--- config.mk ---
export PLATFORM = ihp-sg13g2
export DESIGN_NAME = uart_rx_param
export DESIGN_NICKNAME = d
export VERILOG_FILES = /design/src/rtl/uart_pkg.sv /design/src/rtl/uart_baud_tick.sv /design/src/rtl/uart_rx_param.sv
export SDC_FILE = /design/constraint.sdc
export NUM_CORES = 1
export LEC_CHECK = 0
export ABC_AREA = 1
export BUFFER_PORTS_ARGS = -buffer_cell sg13g2_buf_2
export CAP_MARGIN = 15
export CELL_PAD_IN_SITES_DETAIL_PLACEMENT = 1
export CELL_PAD_IN_SITES_GLOBAL_PLACEMENT = 2
export CORE_UTILIZATION = 30
export CTS_CLUSTER_SIZE = 7
export DETAILED_ROUTE_END_ITERATION = 10
export PLACE_DENSITY_LB_ADDON = 0.1
export SETUP_SLACK_MARGIN = 0.05
export SLEW_MARGIN = 20
export SYNTH_ARGS = -nofsm -noshare
export SYNTH_HDL_FRONTEND = slang
export SYNTH_SLANG_ARGS = --single-unit
--- constraint.sdc ---
create_clock -name clk -period 1.6 [get_ports clk]
set_clock_uncertainty 0.2 [all_clocks]
set_input_delay 0.32 -clock clk [delete_from_list [all_inputs] [get_ports clk]]
set_output_delay 0.32 -clock clk [all_outputs]
set_load 0.01 [all_outputs]
--- src/rtl/uart_pkg.sv ---
// Purpose: shared types and helpers for the parametrised UART blocks.
// Latency: n/a (declarations only).
// Backpressure: n/a.
// Contents: parity-mode constants, receiver state enum, counter width helper.
package uart_pkg;

  localparam int PAR_NONE = 0;
  localparam int PAR_EVEN = 1;
  localparam int PAR_ODD  = 2;

  typedef enum logic [2:0] {
    ST_IDLE,
    ST_START,
    ST_DATA,
    ST_PARITY,
    ST_STOP
  } rx_state_t;

  // Bits needed for a counter running 0..n-1 (never narrower than 1).
  function automatic int cnt_w(input int n);
    return (n < 2) ? 1 : $clog2(n);
  endfunction

endpackage

--- src/rtl/uart_baud_tick.sv ---
// Purpose: free-running clock-enable generator, one tick every div_q+1 clk.
// Latency: tick decodes the counter directly; a new divisor takes effect 1 clk after load.
// Backpressure: none; runs continuously.
// Ports: clk, reset (sync, active high), div (clk per tick minus 1),
//        load (capture div into div_q), tick (1-cycle enable pulse).
module uart_baud_tick #(
  parameter int DIV_W = 16
) (
  input  logic             clk,
  input  logic             reset,
  input  logic [DIV_W-1:0] div,
  input  logic             load,
  output logic             tick
);

  logic [DIV_W-1:0] div_q;
  logic [DIV_W-1:0] cnt;

  // >= rather than == so that a divisor lowered while the counter sits above
  // it wraps immediately instead of running through the whole counter range.
  assign tick = (cnt >= div_q);

  always_ff @(posedge clk) begin
    if (reset) begin
      div_q <= '0;
      cnt   <= '0;
    end else begin
      if (load) div_q <= div;
      if (tick) cnt <= '0;
      else      cnt <= cnt + 1'b1;
    end
  end

endmodule

--- src/rtl/uart_rx_param.sv ---
// Purpose: parametrised single-clock UART receiver with valid/ready output and error flags.
// Latency: start edge to data_valid ~ (DATA_BITS + parity + STOP_BITS + 0.5) bit times + 2..div_q+4 clk.
// Backpressure: one word held until data_ready; a frame completing while held is dropped with overrun_err.
// Ports: clk, reset (sync, active high), baud_div, rx_in (async, idles high), data_ready,
//        data_out, data_valid, parity_err, frame_err, overrun_err (pulse), busy.
module uart_rx_param
  import uart_pkg::*;
#(
  parameter int DATA_BITS  = 8,
  parameter int PARITY     = 0,
  parameter int STOP_BITS  = 1,
  parameter int OVERSAMPLE = 16,
  parameter int DIV_W      = 16
) (
  input  logic                 clk,
  input  logic                 reset,
  input  logic [DIV_W-1:0]     baud_div,
  input  logic                 rx_in,
  input  logic                 data_ready,
  output logic [DATA_BITS-1:0] data_out,
  output logic                 data_valid,
  output logic                 parity_err,
  output logic                 frame_err,
  output logic                 overrun_err,
  output logic                 busy
);

  localparam int SAMP_W = cnt_w(OVERSAMPLE);
  localparam int BIT_W  = cnt_w(DATA_BITS);
  localparam logic [SAMP_W-1:0] SAMP_MID  = SAMP_W'(OVERSAMPLE / 2 - 1);
  localparam logic [SAMP_W-1:0] SAMP_LAST = SAMP_W'(OVERSAMPLE - 1);
  localparam logic [BIT_W-1:0]  DATA_LAST = BIT_W'(DATA_BITS - 1);
  localparam logic [BIT_W-1:0]  STOP_LAST = BIT_W'(STOP_BITS - 1);
  localparam logic              ODD_ADJ   = (PARITY == PAR_ODD);

  rx_state_t            state;
  logic                 rx_meta;
  logic                 rx_s;
  logic                 tick;
  logic [SAMP_W-1:0]    samp_cnt;
  logic [BIT_W-1:0]     bit_cnt;
  logic [DATA_BITS-1:0] shreg;
  logic                 perr;
  logic                 ferr;
  logic                 armed;
  logic                 done;

  // The divisor is only captured between frames so a mid-frame change
  // cannot stretch or shrink bits already being sampled.
  uart_baud_tick #(.DIV_W(DIV_W)) u_tick (
    .clk   (clk),
    .reset (reset),
    .div   (baud_div),
    .load  (state == ST_IDLE),
    .tick  (tick)
  );

  assign busy = (state != ST_IDLE);

  always_ff @(posedge clk) begin
    if (reset) begin
      rx_meta  <= 1'b1;
      rx_s     <= 1'b1;
      state    <= ST_IDLE;
      samp_cnt <= '0;
      bit_cnt  <= '0;
      shreg    <= '0;
      perr     <= 1'b0;
      ferr     <= 1'b0;
      armed    <= 1'b0;
      done     <= 1'b0;
    end else begin
      rx_meta <= rx_in;
      rx_s    <= rx_meta;
      done    <= 1'b0;
      if (tick) begin
        case (state)
          ST_IDLE: begin
            // A held-low line (break) must go high before a start is accepted.
            if (rx_s) begin
              armed <= 1'b1;
            end else if (armed) begin
              state    <= ST_START;
              samp_cnt <= '0;
              bit_cnt  <= '0;
              perr     <= 1'b0;
              ferr     <= 1'b0;
            end
          end
          ST_START: begin
            if (samp_cnt == SAMP_MID) begin
              samp_cnt <= '0;
              state    <= rx_s ? ST_IDLE : ST_DATA;  // high at mid-bit: glitch
            end else begin
              samp_cnt <= samp_cnt + 1'b1;
            end
          end
          ST_DATA: begin
            if (samp_cnt == SAMP_LAST) begin
              samp_cnt <= '0;
              shreg    <= {rx_s, shreg[DATA_BITS-1:1]};  // LSB arrives first
              if (bit_cnt == DATA_LAST) begin
                bit_cnt <= '0;
                state   <= (PARITY != PAR_NONE) ? ST_PARITY : ST_STOP;
              end else begin
                bit_cnt <= bit_cnt + 1'b1;
              end
            end else begin
              samp_cnt <= samp_cnt + 1'b1;
            end
          end
          ST_PARITY: begin
            if (samp_cnt == SAMP_LAST) begin
              samp_cnt <= '0;
              perr     <= rx_s ^ (^shreg) ^ ODD_ADJ;
              state    <= ST_STOP;
            end else begin
              samp_cnt <= samp_cnt + 1'b1;
            end
          end
          ST_STOP: begin
            if (samp_cnt == SAMP_LAST) begin
              samp_cnt <= '0;
              ferr     <= ferr | ~rx_s;
              if (bit_cnt == STOP_LAST) begin
                // Leave at mid-stop-bit so an immediately following start is caught.
                state <= ST_IDLE;
                done  <= 1'b1;
                if (ferr | ~rx_s) armed <= 1'b0;
              end else begin
                bit_cnt <= bit_cnt + 1'b1;
              end
            end else begin
              samp_cnt <= samp_cnt + 1'b1;
            end
          end
          default: state <= ST_IDLE;
        endcase
      end
    end
  end

  // Output holding register; completion wins over acceptance in the same cycle.
  always_ff @(posedge clk) begin
    if (reset) begin
      data_out    <= '0;
      data_valid  <= 1'b0;
      parity_err  <= 1'b0;
      frame_err   <= 1'b0;
      overrun_err <= 1'b0;
    end else begin
      overrun_err <= 1'b0;
      if (data_valid && data_ready) data_valid <= 1'b0;
      if (done) begin
        if (data_valid && !data_ready) begin
          overrun_err <= 1'b1;
        end else begin
          data_out   <= shreg;
          parity_err <= perr;
          frame_err  <= ferr;
          data_valid <= 1'b1;
        end
      end
    end
  end

endmodule

==> flow_summary.ini, run 1 <==
[yosys]
synth.most_common_cell = dfrbpq_1
synthXorXnorAreaFrac = 0.0186
ys_seq_area_frac = 0.533
netlist_top_cells_count = dfrbpq_1 (68), inv_1 (67), nor2_1 (64)
syn_inst = 429
yosys-top-cells-area = dfrbpq_1 (53%), nor2_1 (7.4%), a21oi_1 (6.5%)
yosysTopAreaCell = dfrbpq_1
yosys.area.top_type_share = 0.533
yosysWarningCount = 1
synth-simple-area-share = 0.233
synth_compound_area_frac = 0.134
synthMuxAreaShare = 0
synthDistinctLibCells = 26
synth-main-ff-cell = dfrbpq_1
ys_ff_latch = 68
avgSynthCellArea_um2 = 14.6
synth_comb_area_leader = simple AND/OR/NAND/NOR gates
syn_area_um2 = 6260

[timing]
setup_viol = 38
drv_fanout = 1
slew_headroom = 0.896
period_needed_ps = 1730
fin_ws_ps = -131
whs_ps = 34.6
final.period_utilization = 1.08
tightest_slew_ps = 260
rsz0062_at_grt = yes
hold_viol = 0
slew_viol_final = 0
fmax_mhz = 578

[die]
io_pins = 33
coreArea_um2 = 20100
die_width_um = 179
start_util = 0.311
taps = 0
dieArea_um2 = 32200
rows = 37
fp.dieH_um = 179

[power]
power.density_nw_per_um2 = 509
power.leakage_nw = 681
irDropWorstVdd_uv = 7710

[setup_path]
cp_max_fo = 8
startpoint_type = register
path_cells = inv_2 > a22oi_1 > nand3_1 > nor4_2 > buf_2 > nand2_2 > nand2_2 > nand2_2 > nand2_2 > nand3_1 > buf_2 > inv_8 > nor2_2 > nor3_2
setup.worst_path.class = register to register
max_stage_delay_ps = 190
required_ps = 1560
critPathCaptureType = register
crit_arrival_ps = 1700
cp_common_cell = nand2_2
crit_slowest_cell = dfrbpq_1

[final_layout]
seq_area_um2 = 3340
area_growth_pct = 46.8
fill_cells = 1434
instances_no_fill = 655
drive_above_1_share = 0.269
nets = 665
utilization = 0.456
multi_input_area_um2 = 2780
antenna_cells = 0

[clock_tree]
clk_pin_slew_ps = 30
cts_root_buf = buf_8
cts_num_sinks = 68
h-tree-depth = 4
clk_latency_ps = 300
cts_buffers = 17
cts_max_path_buffers = 2
cts_tree = done

[placed_design]
place_inst = 590
io_buffers = 32
dpl.hpwl_um = 9900
place_congestion = 0.480

[drt]
vias_per_cell = 4.85
wl_metal4_um = 123
drt_iter0_markers = 99
routed_wirelength_um = 13700
ant_nets = 0
metal3_length_um = 5320
via_count = 3175
drc = 0
wl_metal2_um = 8210
drtPass1Iterations = 4
post_drt_wl_per_cell_um = 20.9

[outcome]
violations = fanout limit, setup timing
status = finished, violations left

[global_route]
grt_pass1_wl_um = 21800
grt_start_max_net_pins = 17
overflow = 0
first_global_vias = 3453
antenna_found_initial = 0
grtUsageTotal = 0.0603

[job]
max_cap_viol_count = 0

[hold_path]
min_path_type = input pin to register
## area by class of cell
cell class / instances / area share
clock buffers: 17 / 0.0816
clock inverters: 12 / 0.00711
inverters: 72 / 0.0462
multi-input cells: 274 / 0.303
flip-flops and latches: 68 / 0.364
tie cells: 68 / 0.0538
repair buffers: 144 / 0.144
## stage by stage
step / instance area, um^2 / setup WS, ps / power (W) / TNS, ps
final: 9180 / -131 / 0.00468 / -2230
after global routing: 9180 / -263 / 0.00483 / -7080
after CTS: 8870 / -68.5 / 0.00472 / -712
after detailed placement: 7530 / -185 / 0.00249 / -3710
after global placement: 7530 / -87.2 / 0.00249 / -1490
after floorplan: 6740 / 48.5 / 0.00243 / 0
## what timing repair did
item                                   in CTS  in global routing
pin swaps                                  15                 14
endpoints found under the hold margin       7                  0
hold buffers                                5                  0
setup endpoints to repair                  39                 39
setup buffers                              24                 11
gates resized for setup                    61                 44
## flip-flops by register name (all words and copies together) (netlist names), 3 cells and up
name and flops:
u_tick.cnt 16, u_tick.div_q 16, data_out 8, shreg 8, samp_cnt 4, bit_cnt 3, state 3
## where the power goes
| group | switching, W | total [W] | internal, W |
|---|---|---|---|
| registers | 0.00000997 | 0.00234 | 0.00233 |
| clock network | 0.000641 | 0.00216 | 0.00152 |
| logic | 0.000100 | 0.000179 | 0.0000792 |
| total | 0.000751 | 0.00468 | 0.00392 |
## critical path: cells and delay by family (launching register included)
kind	cells	cell delay [ps]
AND/OR/NAND/NOR	9	780
buffers and inverters	4	330
flip-flops	1	190
AO/OA/AOI/OAI	1	100
## layout by cell type (no fill, tap or decap), types with 5 or more instances in the layout
| master | count |
|---|---|
| nand3_1 | 9 |
| inv_1 | 72 |
| dfrbpq_1 | 62 |
| a22oi_1 | 10 |
| nor3_2 | 24 |
| nand2_2 | 28 |
| o21ai_1 | 34 |
| dlygate4sd3_1 | 5 |
| inv_2 | 11 |
| buf_4 | 5 |
| buf_16 | 18 |
| nor2_2 | 30 |
| buf_1 | 89 |
| tiehi | 68 |
| dfrbpq_2 | 6 |
| nor2_1 | 40 |
| nand2b_1 | 5 |
| a21oi_1 | 42 |
| nand2_1 | 24 |
| xnor2_1 | 7 |
| buf_2 | 40 |
## metal layers
metal   up-vias  share of wire  track usage
Metal1     1807              -            -
Metal2     1350           0.60        0.163
Metal3       18           0.39       0.0862
Metal4        0         0.0090            0
Metal5        -              0            0
## path summary, 6_finish.rpt
path                                       start               to  slack (ps)  cells after the start
worst max-delay path            u_tick.div_q[11]         shreg[2]        -130                     14
worst min-delay path                 baud_div[7]  u_tick.div_q[7]          30                      3
worst max register to register  u_tick.div_q[11]         shreg[2]        -130                     14
worst min register to register           rx_meta             rx_s          70                      1
## cell families (layout without fill, tap and decap cells)
group	count (synthesis)	in the layout
compound gates	90	90
other cells	1	68
flops	68	68
xor+xnor	8	8
simple gates	176	176
buf+inv	86	245
Power figures use the tool's default switching activity.
==> run 2: changes to the inputs <==
SETUP_SLACK_MARGIN = 0.1   (was 0.05)
SYNTH_HIERARCHICAL = 1   (was not set)
==> run 2 against run 1 <==
Compared with the run above: synthesized cell count grew 2.3%; combinational power barely moved; the flow still finishes with violations (fanout limit, setup timing); power is 0.23% lower; design area rose by 1.1%.
==> flow_summary.ini, run 2 <==
[clock_tree]
clk_latency_ps = 300
cts_tree = done
clk_pin_slew_ps = 30
h-tree-depth = 4
cts_max_path_buffers = 2
cts_num_sinks = 68
cts_buffers = 17
cts_root_buf = buf_8

[setup_path]
required_ps = 1580
worstRegToRegCells = 21
cp_max_fo = 3
startpoint_type = register
reg2reg_from = u_tick/cnt[3]
setup.worst_path.class = register to register
critPathCaptureType = register
r2r_slack_ps = -110
r2r-end = perr
crit_arrival_ps = 1690

[hold_path]
whs_endpoint = u_tick/div_q[4]
holdPathStages = 3
min_path_type = input pin to register
hold_path.startpoint = baud_div[4]

[power]
power.leakage_nw = 722
irDropWorstVdd_uv = 10100
power.density_nw_per_um2 = 503
totalPowerFinal_w = 0.00467

[outcome]
status = finished, violations left
violations = fanout limit, setup timing

[timing]
fin_setup_tns_ps = -1550
drv_fanout = 1
tightest_slew_ps = 216
slew_viol_final = 0
hold_viol = 0
final.period_utilization = 1.07
whs_ps = 12.9
fin_ws_ps = -114
fmax_mhz = 584
period_needed_ps = 1710
rsz0062_at_grt = yes
slew_headroom = 0.914
setup_viol = 21

[final_layout]
final_common_cell = buf_1
nets = 678
largestRegisters = u_tick/cnt x16, u_tick/div_q x16
fill_cells = 1525
antenna_cells = 0
area_growth_pct = 43.7
final_cell_mix = buf_1 (86), inv_1 (74), tiehi (68)
multi_input_area_um2 = 2860
drive_above_1_share = 0.251
seq_area_um2 = 3340

[yosys]
syn_area_um2 = 6460
yosysWarningCount = 4
syn_inst = 439
avgSynthCellArea_um2 = 14.7
ys_seq_area_frac = 0.515
netlist_top_cells_count = dfrbpq_1 (68), inv_1 (67), a21oi_1 (57)
synth_comb_area_leader = simple AND/OR/NAND/NOR gates
synthMuxAreaShare = 0
yosysTopAreaCell = dfrbpq_1
ys_ff_latch = 68
yosys.area.top_type_share = 0.515
synth_compound_area_frac = 0.148
synthXorXnorAreaFrac = 0.0382
synth-simple-area-share = 0.216
yosys-top-cells-area = dfrbpq_1 (52%), a21oi_1 (8.0%), nand2_1 (6.1%)
synth-main-ff-cell = dfrbpq_1
synth.most_common_cell = dfrbpq_1
synthDistinctLibCells = 25

[drt]
wl_metal2_um = 7970
drtPass1Iterations = 4
post_drt_wl_per_cell_um = 19.7
wl_metal4_um = 120
ant_nets = 0
drt_iter0_markers = 157
via_count = 3312
metal3_length_um = 5100
vias_per_cell = 4.96
drc = 0
routed_wirelength_um = 13200

[global_route]
grt_start_max_net_pins = 17
grtUsageTotal = 0.0571
overflow = 0
antenna_found_initial = 0
first_global_vias = 3570
grt_pass1_wl_um = 21800

[die]
io_pins = 33
rows = 38
taps = 0
fp.dieH_um = 182
die_width_um = 182
coreArea_um2 = 21000
dieArea_um2 = 33000
start_util = 0.307

[placed_design]
place_congestion = 0.443
io_buffers = 32
dpl.hpwl_um = 9960

[job]
max_cap_viol_count = 0
run 2: worst max-delay path by stage:
stage | slack, ps | depth (start not counted) | to | start
floorplan | 70 | 19 | samp_cnt[0] | u_tick/cnt[3]
global placement | -160 | 19 | perr | u_tick/cnt[2]
detailed placement | -170 | 20 | perr | u_tick/div_q[1]
CTS | -130 | 19 | bit_cnt[0] | u_tick/cnt[2]
global route | -240 | 20 | perr | u_tick/cnt[2]
finish | -110 | 21 | perr | u_tick/cnt[3]
run 2: cell type report:
class | instances | share of cell area
multi-input cells | 284 | 0.308
tie cells | 68 | 0.0532
repair buffers | 147 | 0.147
flip-flops and latches | 68 | 0.360
clock buffers | 17 | 0.0807
inverters | 72 | 0.0442
clock inverters | 12 | 0.00704
run 2: metrics by stage:
stage / utilization / instance area, um^2 / cells / setup slack, ps
global route: 0.442 / 9280 / 668 / -243
global placement: 0.369 / 7760 / 602 / -162
finish: 0.442 / 9280 / 668 / -114
detailed placement: 0.369 / 7760 / 602 / -175
floorplan: - / 6980 / 505 / 71.1
CTS: 0.430 / 9040 / 661 / -128
run 2: where the power goes:
part | switching, W | internal, W
Clock | 0.000628 | 0.00152
Combinational | 0.0000998 | 0.0000788
Sequential | 0.0000114 | 0.00233
Total | 0.000739 | 0.00393
run 2: cell families after synthesis:
logic type	after synthesis
compound gates	103
xor+xnor	17
buf+inv	85
flops	68
other cells	2
simple gates	164
run 2: metal layers:
layer   up-vias  track usage  part of all wire
Metal1     1862            -                 -
Metal2     1415        0.154              0.60
Metal3       35       0.0831              0.39
Metal4        0            0            0.0091
Metal5        -            0                 0
run 2: critical path, stage by stage, from the launching register on:
cell and delay [ps]:
dfrbpq_1 190, inv_2 40, nand2_2 40, nor2b_1 90, nand2_1 70, nand2_2 40, nand2_2 40, nand2_2 40
nand2_2 50, nand2_2 40, nand2_2 50, nand2_2 30, nand2_2 50, nand2_2 60, inv_2 40, nor2_2 90
nand2_2 90, buf_1 80, nor2b_2 80, nor2b_1 50, nor2_1 50, nor2b_1 90
run 2: repair_timing:
| item | 4_1_cts | 5_1_grt |
|---|---|---|
| pin swaps | 20 | 20 |
| gates resized for setup | 42 | 47 |
| setup buffers | 27 | 7 |
| hold buffers | 3 | 0 |
| hold endpoints to repair | 3 | 0 |
| endpoints found under the setup margin | 38 | 41 |
